--- src/rtl/fft8_frame_sequencer.sv ---
// fft8_frame_sequencer
// Frame-level controller for an 8-point parallel FFT datapath.
// - Collects 8 complex samples from a valid/ready stream into a frame buffer.
// - Holds the frame on the datapath inputs for PIPE_LAT cycles.
// - Captures the 8 results and streams them out in natural bin order.
// Optional build macro FFT_BITREV_EN: when defined, input samples are written
// to bit-reversed slots, so natural-order input lands in decimation-in-time
// order. When undefined, upstream must supply bit-reversed order itself.
module fft8_frame_sequencer #(
   parameter int WIDTH    = 16,
   parameter int PIPE_LAT = 3
) (
   input  logic               clk,
   input  logic               rst_n,
   input  logic               in_valid,
   output logic               in_ready,
   input  logic [WIDTH-1:0]   in_re,
   input  logic [WIDTH-1:0]   in_im,
   input  logic               in_last,
   output logic [8*WIDTH-1:0] dp_re_o,
   output logic [8*WIDTH-1:0] dp_im_o,
   input  logic [8*WIDTH-1:0] dp_re_i,
   input  logic [8*WIDTH-1:0] dp_im_i,
   output logic               out_valid,
   input  logic               out_ready,
   output logic [WIDTH-1:0]   out_re,
   output logic [WIDTH-1:0]   out_im,
   output logic [2:0]         out_idx,
   output logic               out_last,
   output logic               busy,
   output logic               frame_err
);

   typedef enum logic [1:0] {
      ST_LOAD   = 2'd0,
      ST_RUN    = 2'd1,
      ST_UNLOAD = 2'd2
   } state_t;

   // Frame buffer slot for the wr_cnt-th accepted sample.
   function automatic logic [2:0] wr_addr(input logic [2:0] cnt);
`ifdef FFT_BITREV_EN
      return {cnt[0], cnt[1], cnt[2]};
`else
      return cnt;
`endif
   endfunction

   state_t           state_q, state_d;
   logic [2:0]       wr_cnt_q, wr_cnt_d;
   logic [2:0]       rd_cnt_q, rd_cnt_d;
   logic [3:0]       lat_cnt_q, lat_cnt_d;
   logic [WIDTH-1:0] in_re_q  [8];
   logic [WIDTH-1:0] in_re_d  [8];
   logic [WIDTH-1:0] in_im_q  [8];
   logic [WIDTH-1:0] in_im_d  [8];
   logic [WIDTH-1:0] res_re_q [8];
   logic [WIDTH-1:0] res_re_d [8];
   logic [WIDTH-1:0] res_im_q [8];
   logic [WIDTH-1:0] res_im_d [8];
   logic             out_valid_q, out_valid_d;
   logic [WIDTH-1:0] out_re_q, out_re_d;
   logic [WIDTH-1:0] out_im_q, out_im_d;
   logic [2:0]       out_idx_q, out_idx_d;
   logic             out_last_q, out_last_d;
   logic             busy_q, busy_d;
   logic             frame_err_q, frame_err_d;

   logic             accept_s;
   logic             out_hs_s;
   logic             lat_done_s;
   logic [2:0]       rd_next_s;

   assign in_ready   = (state_q == ST_LOAD);
   assign accept_s   = in_valid & in_ready;
   assign out_hs_s   = out_valid_q & out_ready;
   assign lat_done_s = (lat_cnt_q == 4'(PIPE_LAT));
   assign rd_next_s  = rd_cnt_q + 3'd1;

   assign out_valid = out_valid_q;
   assign out_re    = out_re_q;
   assign out_im    = out_im_q;
   assign out_idx   = out_idx_q;
   assign out_last  = out_last_q;
   assign busy      = busy_q;
   assign frame_err = frame_err_q;

   // The frame buffer drives the datapath inputs directly.
   for (genvar g = 0; g < 8; g++) begin : g_dp_pack
      assign dp_re_o[g*WIDTH +: WIDTH] = in_re_q[g];
      assign dp_im_o[g*WIDTH +: WIDTH] = in_im_q[g];
   end

   // Next-state logic of the LOAD/RUN/UNLOAD controller.
   always_comb begin
      state_d = state_q;
      case (state_q)
         ST_LOAD: begin
            if (accept_s && (wr_cnt_q == 3'd7)) state_d = ST_RUN;
            else                                state_d = ST_LOAD;
         end
         ST_RUN: begin
            if (lat_done_s) state_d = ST_UNLOAD;
            else            state_d = ST_RUN;
         end
         ST_UNLOAD: begin
            if (out_hs_s && (rd_cnt_q == 3'd7)) state_d = ST_LOAD;
            else                                state_d = ST_UNLOAD;
         end
         default: state_d = ST_LOAD;
      endcase
   end

   // Counters, buffers and registered output fields for the next cycle.
   always_comb begin
      wr_cnt_d    = wr_cnt_q;
      rd_cnt_d    = rd_cnt_q;
      lat_cnt_d   = lat_cnt_q;
      in_re_d     = in_re_q;
      in_im_d     = in_im_q;
      res_re_d    = res_re_q;
      res_im_d    = res_im_q;
      out_valid_d = out_valid_q;
      out_re_d    = out_re_q;
      out_im_d    = out_im_q;
      out_idx_d   = out_idx_q;
      out_last_d  = out_last_q;
      frame_err_d = 1'b0;
      busy_d      = (state_d != ST_LOAD);
      case (state_q)
         ST_LOAD: begin
            if (accept_s) begin
               in_re_d[wr_addr(wr_cnt_q)] = in_re;
               in_im_d[wr_addr(wr_cnt_q)] = in_im;
               if (wr_cnt_q == 3'd7) begin
                  // Frame complete; a missing in_last is flagged but the frame is kept.
                  wr_cnt_d    = 3'd0;
                  lat_cnt_d   = 4'd0;
                  frame_err_d = ~in_last;
               end else if (in_last) begin
                  // Early in_last: drop the partial frame and start over.
                  wr_cnt_d    = 3'd0;
                  frame_err_d = 1'b1;
               end else begin
                  wr_cnt_d = wr_cnt_q + 3'd1;
               end
            end else begin
               wr_cnt_d = wr_cnt_q;
            end
         end
         ST_RUN: begin
            lat_cnt_d = lat_cnt_q + 4'd1;
            if (lat_done_s) begin
               for (int k = 0; k < 8; k++) begin
                  res_re_d[k] = dp_re_i[k*WIDTH +: WIDTH];
                  res_im_d[k] = dp_im_i[k*WIDTH +: WIDTH];
               end
               rd_cnt_d    = 3'd0;
               out_valid_d = 1'b1;
               out_re_d    = dp_re_i[WIDTH-1:0];
               out_im_d    = dp_im_i[WIDTH-1:0];
               out_idx_d   = 3'd0;
               out_last_d  = 1'b0;
            end else begin
               rd_cnt_d = rd_cnt_q;
            end
         end
         ST_UNLOAD: begin
            if (out_hs_s) begin
               if (rd_cnt_q == 3'd7) begin
                  rd_cnt_d    = 3'd0;
                  out_valid_d = 1'b0;
                  out_re_d    = '0;
                  out_im_d    = '0;
                  out_idx_d   = 3'd0;
                  out_last_d  = 1'b0;
               end else begin
                  rd_cnt_d    = rd_next_s;
                  out_re_d    = res_re_q[rd_next_s];
                  out_im_d    = res_im_q[rd_next_s];
                  out_idx_d   = rd_next_s;
                  out_last_d  = (rd_next_s == 3'd7);
               end
            end else begin
               rd_cnt_d = rd_cnt_q;
            end
         end
         default: begin
            wr_cnt_d  = 3'd0;
            rd_cnt_d  = 3'd0;
            lat_cnt_d = 4'd0;
         end
      endcase
   end

   // State and datapath registers; reset clears everything and aborts any frame.
   always_ff @(posedge clk or negedge rst_n) begin
      if (!rst_n) begin
         state_q     <= ST_LOAD;
         wr_cnt_q    <= 3'd0;
         rd_cnt_q    <= 3'd0;
         lat_cnt_q   <= 4'd0;
         for (int k = 0; k < 8; k++) begin
            in_re_q[k]  <= '0;
            in_im_q[k]  <= '0;
            res_re_q[k] <= '0;
            res_im_q[k] <= '0;
         end
         out_valid_q <= 1'b0;
         out_re_q    <= '0;
         out_im_q    <= '0;
         out_idx_q   <= 3'd0;
         out_last_q  <= 1'b0;
         busy_q      <= 1'b0;
         frame_err_q <= 1'b0;
      end else begin
         state_q     <= state_d;
         wr_cnt_q    <= wr_cnt_d;
         rd_cnt_q    <= rd_cnt_d;
         lat_cnt_q   <= lat_cnt_d;
         in_re_q     <= in_re_d;
         in_im_q     <= in_im_d;
         res_re_q    <= res_re_d;
         res_im_q    <= res_im_d;
         out_valid_q <= out_valid_d;
         out_re_q    <= out_re_d;
         out_im_q    <= out_im_d;
         out_idx_q   <= out_idx_d;
         out_last_q  <= out_last_d;
         busy_q      <= busy_d;
         frame_err_q <= frame_err_d;
      end
   end

endmodule

--- config.mk ---
export PLATFORM = asap7
export DESIGN_NAME = fft8_frame_sequencer
export DESIGN_NICKNAME = d
export VERILOG_FILES = /design/src/rtl/fft8_frame_sequencer.sv
export SDC_FILE = /design/constraint.sdc
export NUM_CORES = 1
export LEC_CHECK = 0
export BUFFER_PORTS_ARGS = -buffer_cell BUFx2_ASAP7_75t_R
export CORE_UTILIZATION = 55
export CORNER = TC
export DETAILED_ROUTE_END_ITERATION = 7
export PLACE_DENSITY = 0.81
export SLEW_MARGIN = 25
export SYNTH_ARGS = -nofsm -noshare
export SYNTH_HDL_FRONTEND = slang
export SYNTH_SLANG_ARGS = --single-unit
--- constraint.sdc ---
# times in ps, capacitances in fF
create_clock -name clk -period 330 [get_ports clk]
set_input_delay 66 -clock clk [delete_from_list [all_inputs] [get_ports clk]]
set_output_delay 66 -clock clk [all_outputs]
set_load 2 [all_outputs]
==> metrics.cfg, run 1 <==
[critical_path]
r2r_cells=7
critPathCaptureType=flip-flop
ff2ff_setup_slack_ps=3
crit_path_start_kind=flip-flop
regToRegStartpoint=state_q[0]
crit_type=flip-flop to flip-flop
worstPathRequired_ps=421
cp.arrival_ps=418
crit_fanout=26
worstReg2RegEnd=res_re_q[107]
cp-startpoint=state_q[0]
crit_end=res_re_q[107]

[placed_design]
dpl.hpwl_um=7160
io_buffers=588
dp_slack_ps=24.9
routabilityCongestion=0.610
placed_cells=3639

[sta]
fmax_ghz=3.06
whs_ps=1.51
setup_viol=0
fin_skew_ps=11.3
min_period_ps=327
rsz0062_at_grt=yes
finalHoldViolCount=0
timing.slew.headroom=0.524
fin_crit_sh=0.992
fin_ws_ps=2.67
slew_violations=0
worst_pin_slew_ps=152
tns_ps=0

[synth]
yosysWarnings=1
synth_seq_cells=531
yosysUniqueCellTypes=39
syn_inst=2363
synth_top_area_frac=0.552
avgSynthCellArea_um2=0.154
yosysTopAreaCell=DFFASRHQNx1
synth_area_um2=365
synth_area_leaders=DFFASRHQNx1 55%, NOR2x1 8.5%, AO21x1 6.9%, AO21x2 5.0%, INVx1 3.7%
ys_seq_area_frac=0.552

[min_path]
hold_class=input port to flip-flop

[final_layout]
final_cell_mix=1,010 x BUFx2, 531 x DFFASRHQNx1, 531 x TIEHIx1, 353 x NOR2x1, 307 x INVx1
antennaDiodeCount=0
final_common_cell=BUFx2
fin_nets=4147
utilization=0.718
drive_above_1_share=0.416
fin_cells=4114
area_delta_synth_final_pct=29.8
n_fill_cell=2789

[floorplan]
fp.dieW_um=27.8
die_height_um=27.8
coreArea_um2=659
dieArea_um2=770
ios=589
num_rows=95
start_util=0.553

[detailed_routing]
drcViolationCount=0
ant_nets=0
avgViaCountPerCell=7.06
routed-via-count=29100
wl_per_cell_um=2.52
dr.pass1.iters=5
drt_iter0_drc=957
totalWireLength_um=10400

[run]
maxCapViolCount=0

[grt]
grt_pass1_vias=26900
track_usage=0.155
grt_pass1_wl_um=15200
grt_overflow=0
grt_max_degree=65

[cts]
path_clk_slew_ps=23
cts_tree=done
cts_made_buffers=28
root_buffer=BUFx8
cts_max_path_buffers=3
clkLatencyLatePin_ps=101
h-tree-depth=1
clock_sinks=531
cts_setup_buffers=0

[pwr]
ir_drop_mv=7.02
power.density_mw_per_mm2=11400
power.leakage_nw=388

[run_status]
status=finished clean

==> per-layer routing <==
layer | vias to the layer above | share of wire | global-route usage | wire length [um]
M7 | - | 0 | 0 | 0
M6 | 2 | 0.00048 | 0 | 5
M5 | 16 | 0.050 | 0.0424 | 514
M4 | 494 | 0.17 | 0.0555 | 1750
M3 | 3109 | 0.51 | 0.333 | 5310
M2 | 15400 | 0.27 | 0.331 | 2790
M1 | 10100 | - | - | -
==> power breakdown <==
part           total (mW)  switching, mW  internal, mW
Clock                1.40          0.683         0.720
Combinational        1.77          0.868         0.897
Sequential           2.24          0.293          1.95
==> cells by family (layout without fill, tap and decap cells) <==
| family | Yosys count | count (layout) | synth area share |
|---|---|---|---|
| compound gates | 737 | 737 | 0.207 |
| simple gates | 611 | 611 | 0.148 |
| flops | 531 | 531 | 0.552 |
| buf+inv | 478 | 1461 | 0.0912 |
| xor+xnor | 5 | 5 | 0.00220 |
| other cells | 1 | 531 | 0.000120 |
==> worst min-delay path by stage <==
stage                 start            end  cells after the start
2_1_floorplan         rst_n           busy                      0
3_3_place_gp     out_re[15]     out_re[15]                      1
3_5_place_dp     out_im[11]     out_im[11]                      1
4_1_cts         dp_im_i[54]   res_im_q[70]                      3
5_1_grt        dp_re_i[110]   res_re_q[30]                      3
6_report        dp_re_i[31]  res_re_q[111]                      3
==> repair_timing <==
| item | CTS | global route |
|---|---|---|
| endpoints found under the hold margin | 447 | 37 |
| endpoints found under the setup margin | 0 | 7 |
| hold buffers | 384 | 37 |
| resized for setup | 0 | 7 |
==> state kept, by name, indices dropped and copies added (netlist names) <==
name       count
state_q        2
dp_re_o      128
out_idx        3
out_im        16
rd_cnt_q       3
wr_cnt_q       3
lat_cnt_q      4
res_im_q     112
busy           1
frame_err      1
res_re_q     112
out_re        16
out_last       1
dp_im_o      128
out_valid      1
==> critical path, cell delays in order, from the launching register on <==
cell,delay (ps)
DFFASRHQNx1,71
INVx1,21
AND2x4,25
AND5x2,50
BUFx6f,37
BUFx3,50
NOR2x1,22
AO21x1,26
==> cell type report <==
cell class              count  area, um2  share of cell area
clock buffers              41       11.0              0.0233
well taps                 238       6.94              0.0147
flip-flops and latches    531        201               0.425
clock inverters            11       1.47             0.00311
repair buffers           1099       85.6               0.181
inverters                 310       13.6              0.0288
tie cells                 531       23.2              0.0491
multi-input cells        1353        130               0.275
==> cells in the mapped netlist, drive strengths merged <==
| cell | instances |
|---|---|
| OR4 | 5 |
| OR2 | 8 |
| AO221 | 1 |
| NOR2 | 353 |
| XOR2 | 2 |
| NOR3 | 1 |
| OR3 | 11 |
| OAI21 | 12 |
| AND5 | 1 |
| AND3 | 41 |
| OA22 | 32 |
| OA21 | 117 |
| AO33 | 1 |
| NAND2 | 101 |
| AO22 | 13 |
| XNOR2 | 3 |
| AO21 | 469 |
| AO222 | 14 |
| AND4 | 5 |
| AOI22 | 6 |
| INV | 310 |
| AO32 | 31 |
| OA211 | 9 |
| AOI21 | 32 |
| TIEHI | 1 |
| AND2 | 84 |
| OR5 | 1 |
| DFFASRHQN | 531 |
| BUF | 168 |
==> stage by stage <==
stage / area (um2) / power, mW
after floorplan: 388 / 3.25
after global placement: 430 / 3.91
after detailed placement: 430 / 3.94
after CTS: 470 / 5.39
after global routing: 474 / 5.55
final: 474 / 5.41
Power figures use the tool's default switching activity.
==> run 2, diff against run 1 <==
==> constraint.sdc (replaced) <==
# times in ps, capacitances in fF
create_clock -name clk -period 330 [get_ports clk]
set_input_delay 0 -clock clk [delete_from_list [all_inputs] [get_ports clk]]
set_output_delay 0 -clock clk [all_outputs]
set_load 2 [all_outputs]
==> run 2 against run 1 <==
Critical path depth is the same. First-iteration DRC count grew 52%. Critical endpoint is now res_im_q[77]. Sequential power is essentially flat. The run now ends with hold timing, setup timing unresolved. Count of clock-buffer cells in the layout grew 3. Sequential cell count is the same. Utilization grew 12 points. Design area grew 17%.
==> metrics.cfg, run 2 (synthesis gave the netlist of run 1 again) <==
[placed_design]
dpl.hpwl_um=7090  ; -0.89%
placed_cells=3638  ; -0.027%
io_buffers=588  ; unchanged
dp_slack_ps=10.7  ; -14.2 ps
routabilityCongestion=0.617  ; +1.3%

[critical_path]
crit_type=flip-flop to flip-flop
ff2ff_setup_slack_ps=-18  ; -20 ps
worstPathRequired_ps=421  ; about the same
cp-startpoint=state_q[0]
crit_fanout=58  ; +120%
critPathCaptureType=flip-flop
r2r_cells=7  ; unchanged
crit_end=res_im_q[77]
regToRegStartpoint=state_q[0]
worstReg2RegEnd=res_im_q[77]
cp.arrival_ps=439  ; +21 ps
crit_path_start_kind=flip-flop

[floorplan]
fp.dieW_um=27.8  ; unchanged
dieArea_um2=770  ; unchanged
ios=589  ; unchanged
start_util=0.553  ; unchanged
die_height_um=27.8  ; unchanged
num_rows=95  ; unchanged
coreArea_um2=659  ; unchanged

[final_layout]
drive_above_1_share=0.548  ; +0.132
fin_cells=5233  ; +27%
fin_nets=5267  ; +27%
n_fill_cell=1985  ; -29%
final_cell_mix=2,127 x BUFx2, 531 x DFFASRHQNx1, 531 x TIEHIx1, 351 x NOR2x1, 307 x INVx1
area_delta_synth_final_pct=52.2
antennaDiodeCount=0  ; unchanged
final_common_cell=BUFx2

[cts]
cts_max_path_buffers=3  ; unchanged
root_buffer=BUFx8
cts_tree=done
path_clk_slew_ps=31  ; +8 ps
clock_sinks=531  ; unchanged
clkLatencyLatePin_ps=103  ; +2 ps
cts_made_buffers=28  ; unchanged
h-tree-depth=1  ; unchanged

[sta]
fin_ws_ps=-17.7  ; -20.4 ps
fmax_ghz=2.88  ; -5.9%
rsz0062_at_grt=yes
timing.slew.headroom=0.513  ; -0.0113
setup_viol=53  ; +53
fin_crit_sh=1.05  ; +0.0617
slew_violations=0  ; unchanged
fin_skew_ps=11.9  ; +0.552 ps
min_period_ps=348  ; +20.4 ps
finalHoldViolCount=1  ; +1
tns_ps=-407  ; -407 ps
whs_ps=-3.00  ; -4.51 ps
worst_pin_slew_ps=156  ; +3.60 ps

[run_status]
violations=hold timing, setup timing
status=finished, violations left

[detailed_routing]
dr.pass1.iters=4  ; -1
avgViaCountPerCell=7.55  ; +6.9%
drt_iter0_drc=1453  ; +52%
route.m3.wl_um=7750  ; +46%
ant_nets=0  ; unchanged
wl_m4_um=2660  ; +52%
wl_per_cell_um=3.03  ; +20%
routed-via-count=39500  ; +36%
wl_m2_um=3330  ; +19%
drcViolationCount=0  ; unchanged
totalWireLength_um=15800  ; +53%

[grt]
grt_pass1_vias=29000  ; +8.0%
grt_overflow=0  ; unchanged
track_usage=0.167  ; +0.0117
grt_pass1_wl_um=16300  ; +7.2%
grt_max_degree=74  ; +14%

[pwr]
power.leakage_nw=468  ; +21%
power.density_mw_per_mm2=10400  ; -8.8%
ir_drop_mv=6.72  ; -4.2%
fin_total_pwr_mw=5.79  ; +7.0%

[run]
maxCapViolCount=0  ; unchanged

[min_path]
worstHoldStart=dp_re_i[51]
hold_class=input port to flip-flop

run 2: cell types whose count changed in the layout (fill, tap and decap cells not counted), sizes merged:
cell     change
INV          -2
CKINVDC      -2
BUF       +1123
run 2: per-layer routing:
metal  global-route usage  up-vias  share of wire
M7                      0        -         0.0087
M6                      0       47         0.0052
M5                 0.0465      114           0.12
M4                 0.0532     1576           0.17
M3                  0.367     6059           0.49
M2                  0.350    19400           0.21
M1                      -    12300              -
run 2: repair_timing:
item                                   4_1_cts  5_1_grt
endpoints found under the hold margin     1050      254
setup endpoints to repair                    0      121
setup buffers                                0        5
hold buffers                               740      798
run 2: worst min-delay path by stage:
stage	endpoint	slack (ps)	cells after the start
after CTS	res_re_q[65]	-55	4
final	res_re_q[67]	-3	7
after floorplan	busy	-21	0
after global routing	res_re_q[67]	-2	7
after global placement	dp_im_o[112]	21	1
after detailed placement	dp_im_o[112]	22	1
run 2: per-stage QoR:
| stage | cell area [um2] | util | hold WS (ps) |
|---|---|---|---|
| CTS | 495 | 0.751 | -54.9 |
| global placement | 429 | 0.651 | 21.4 |
| floorplan | 388 | - | -21.2 |
| detailed placement | 429 | 0.651 | 21.8 |
| finish | 555 | 0.842 | -3.00 |
| global route | 555 | 0.842 | -1.76 |
run 2: report_power, final:
part | internal [mW] | switching (mW) | total [mW]
registers | 1.95 | 0.293 | 2.24
logic | 1.10 | 1.01 | 2.11
clock network | 0.734 | 0.700 | 1.43
total | 3.79 | 2.00 | 5.79
run 2: layout make-up:
class | instances | area (um2) | area share
clock buffer | 44 | 11.4 | 0.0206
clock inverter | 7 | 0.583 | 0.00105
inverter | 310 | 13.6 | 0.0245
multi-input combinational | 1353 | 130 | 0.235
sequential | 531 | 201 | 0.362
tap | 238 | 6.94 | 0.0125
tie | 531 | 23.2 | 0.0418
timing repair buffer | 2219 | 168 | 0.302
run 2: worst max-delay path, stage by stage (launching register included):
cell,delay (ps)
DFFASRHQNx1,83
INVx1,26
AND2x4,27
AND5x2,45
BUFx6f,28
BUFx16f,25
NOR2x1,28
AO21x2,32
==> run 3, diff against run 2 <==
--- a/config.mk
+++ b/config.mk
@@ -6,10 +6,10 @@
 export NUM_CORES = 1
 export LEC_CHECK = 0
 export BUFFER_PORTS_ARGS = -buffer_cell BUFx2_ASAP7_75t_R
-export CORE_UTILIZATION = 55
+export CORE_UTILIZATION = 51
 export CORNER = TC
 export DETAILED_ROUTE_END_ITERATION = 7
-export PLACE_DENSITY = 0.81
+export PLACE_DENSITY = 0.79
 export SLEW_MARGIN = 25
 export SYNTH_ARGS = -nofsm -noshare
 export SYNTH_HDL_FRONTEND = slang
==> constraint.sdc (replaced) <==
# times in ps, capacitances in fF
create_clock -name clk -period 285 [get_ports clk]
set_input_delay 0 -clock clk [delete_from_list [all_inputs] [get_ports clk]]
set_output_delay 0 -clock clk [all_outputs]
set_load 2 [all_outputs]
==> run 3 against run 2 <==
The run still ends with hold timing, setup timing unresolved. Utilization is 3.7 points lower. Cell count is 0.82% higher. Sequential power is 16% higher. Global-route usage is 0.97 points lower. Highest routed layer unchanged.
==> metrics.cfg, run 3 (synthesis gave the netlist of run 1 again) <==
[detailed_routing]
dr.pass1.iters=7  ; +3
wl_per_cell_um=3.03  ; about the same
wl_m4_um=2660  ; about the same
ant_nets=0  ; unchanged
routed-via-count=39200  ; -0.83%
wl_m2_um=3550  ; +6.8%
avgViaCountPerCell=7.43  ; -1.6%
totalWireLength_um=16000  ; +0.91%
drt_iter0_drc=1307  ; -10%
drcViolationCount=0  ; unchanged
route.m3.wl_um=7860  ; +1.4%

[critical_path]
cp.arrival_ps=401  ; -38 ps
crit_type=flip-flop to flip-flop
worstReg2RegEnd=res_im_q[24]
cp-startpoint=state_q[1]
crit_fanout=16  ; -72%
worst_path_most_repeated_cell=BUFx3
cpPeakStageDelay_ps=59  ; -23 ps
crit_path_start_kind=flip-flop
path_cells=BUFx6f, AND2x4, AND5x2, BUFx3, BUFx12f, BUFx3, NOR2x1, AO21x2
cp_slowest_cell=DFFASRHQNx1
ff2ff_setup_slack_ps=-22  ; -4 ps
critPathCaptureType=flip-flop
regToRegStartpoint=state_q[1]
r2r_cells=8  ; +1
worstPathRequired_ps=380  ; -42 ps
crit_end=res_im_q[24]

[sta]
tns_ps=-1566  ; -1159 ps
timing.slew.headroom=0.339  ; -0.174
setup_viol=240  ; +350%
whs_ps=-1.34  ; +1.66 ps
finalHoldViolCount=2  ; +1
rsz0062_at_grt=yes
fin_crit_sh=1.08  ; +0.0230
fmax_ghz=3.26  ; +13%
worst_pin_slew_ps=212  ; +55.7 ps
fin_ws_ps=-21.9  ; -4.16 ps
min_period_ps=307  ; -40.8 ps
fin_skew_ps=17.8  ; +5.95 ps
slew_violations=0  ; unchanged

[pwr]
sequentialPowerShare=0.391  ; +0.004
ir_drop_mv=9.76  ; +45%
comb_power_share=0.360  ; -0.005
p_sw_mw=2.32  ; +16%
internal-power_mw=4.32  ; +14%
pwr-share-clk=0.249  ; about the same
power.density_mw_per_mm2=11700  ; +12%
power.leakage_nw=506  ; +8.0%
switching_share=0.349  ; +0.00394

[cts]
cts_tree=done
root_buffer=BUFx8
clkLatencyLatePin_ps=109  ; +6 ps
cts_made_buffers=29  ; +3.6%
clock_sinks=531  ; unchanged
path_clk_slew_ps=24  ; -6 ps
cts_max_path_buffers=3  ; unchanged
h-tree-depth=1  ; unchanged

[final_layout]
regArea_um2=201  ; unchanged
antennaDiodeCount=0  ; unchanged
area_delta_synth_final_pct=55.7
final_common_cell=BUFx2
drive_above_1_share=0.557  ; +0.00911
final_cell_mix=2,078 x BUFx2, 531 x DFFASRHQNx1, 531 x TIEHIx1, 346 x NOR2x1, 307 x INVx1
stdcell_area_um2=568  ; +2.3%
n_fill_cell=2247  ; +13%
multi_input_area_um2=132  ; +1.3%
fin_nets=5301  ; +0.65%

[placed_design]
dpl.hpwl_um=7280  ; +2.7%
io_buffers=588  ; unchanged
placed_cell_area_um2=435  ; +1.4%
routabilityCongestion=0.597  ; -3.3%

[run_status]
violations=hold timing, setup timing
status=finished, violations left

[min_path]
hold_class=input port to flip-flop
worstHoldStart=dp_re_i[116]

[floorplan]
num_rows=98  ; +3.2%
start_util=0.517  ; -0.0365
dieArea_um2=826  ; +7.3%
die_height_um=28.7  ; +3.6%
coreArea_um2=706  ; +7.1%
fp.dieW_um=28.7  ; +3.6%
ios=589  ; unchanged

[grt]
grt_pass1_vias=28500  ; -1.9%
grt_max_degree=81  ; +9.5%
grt_overflow=0  ; unchanged
grt_pass1_wl_um=16500  ; +1.2%
track_usage=0.157  ; -0.00966

[run]
maxCapViolCount=0  ; unchanged

run 3: power groups by stage:
stage	clock, mW	sequential [mW]	combinational [mW]
2_1_floorplan	0	2.57	1.19
3_3_place_gp	0	2.62	1.92
3_5_place_dp	0	2.62	1.94
4_1_cts	1.61	2.58	2.13
5_1_grt	1.69	2.62	2.46
6_report	1.65	2.60	2.39
run 3: through the flow:
stage	total power, mW	instances	util	hold WS [ps]	setup slack (ps)
after detailed placement	4.57	3693	0.616	10.9	-3.09
after global routing	6.76	5276	0.805	-2.71	-26.1
final	6.64	5276	0.805	-1.34	-21.9
after floorplan	3.76	2893	-	-21.2	7.64
after global placement	4.54	3693	0.616	11.3	-1.43
after CTS	6.32	4503	0.713	-61.0	0.0690
run 3: how the worst min path moves through the flow:
stage | to | slack (ps) | cells after the start
floorplan | busy | -21 | 0
global placement | dp_im_o[113] | 11 | 1
detailed placement | dp_im_o[112] | 11 | 1
CTS | res_re_q[72] | -61 | 4
global route | res_re_q[4] | -3 | 7
finish | res_re_q[4] | -1 | 7
run 3: critical path: cells and delay by family, from the launching register on:
family / cells / cell delay, ps
AOI/OAI and AO/OA: 1 / 30
DFF: 1 / 59
buffers and inverters: 4 / 105
and+or+nand+nor: 3 / 85
run 3: per-layer routing:
| layer | GRT usage | part of all wire | vias to the layer above |
|---|---|---|---|
| M7 | 0 | 0.0073 | - |
| M6 | 0 | 0.0025 | 34 |
| M5 | 0.0380 | 0.11 | 74 |
| M4 | 0.0508 | 0.17 | 1445 |
| M3 | 0.338 | 0.49 | 5614 |
| M2 | 0.343 | 0.22 | 19700 |
| M1 | - | - | 12400 |
run 3: final cells by class:
type                    instances  share of cell area
clock buffers                  42              0.0191
clock inverters                11             0.00303
inverters                     310              0.0240
multi-input cells            1353               0.233
flip-flops and latches        531               0.354
well taps                     246              0.0126
tie cells                     531              0.0409
repair buffers               2252               0.313
run 3: timing repair:
action	4_1_cts	5_1_grt
endpoints found under the setup margin	44	284
hold buffers	754	734
setup buffers	1	18
hold endpoints to repair	1058	239
gates cloned	2	22
pin swaps	1	21
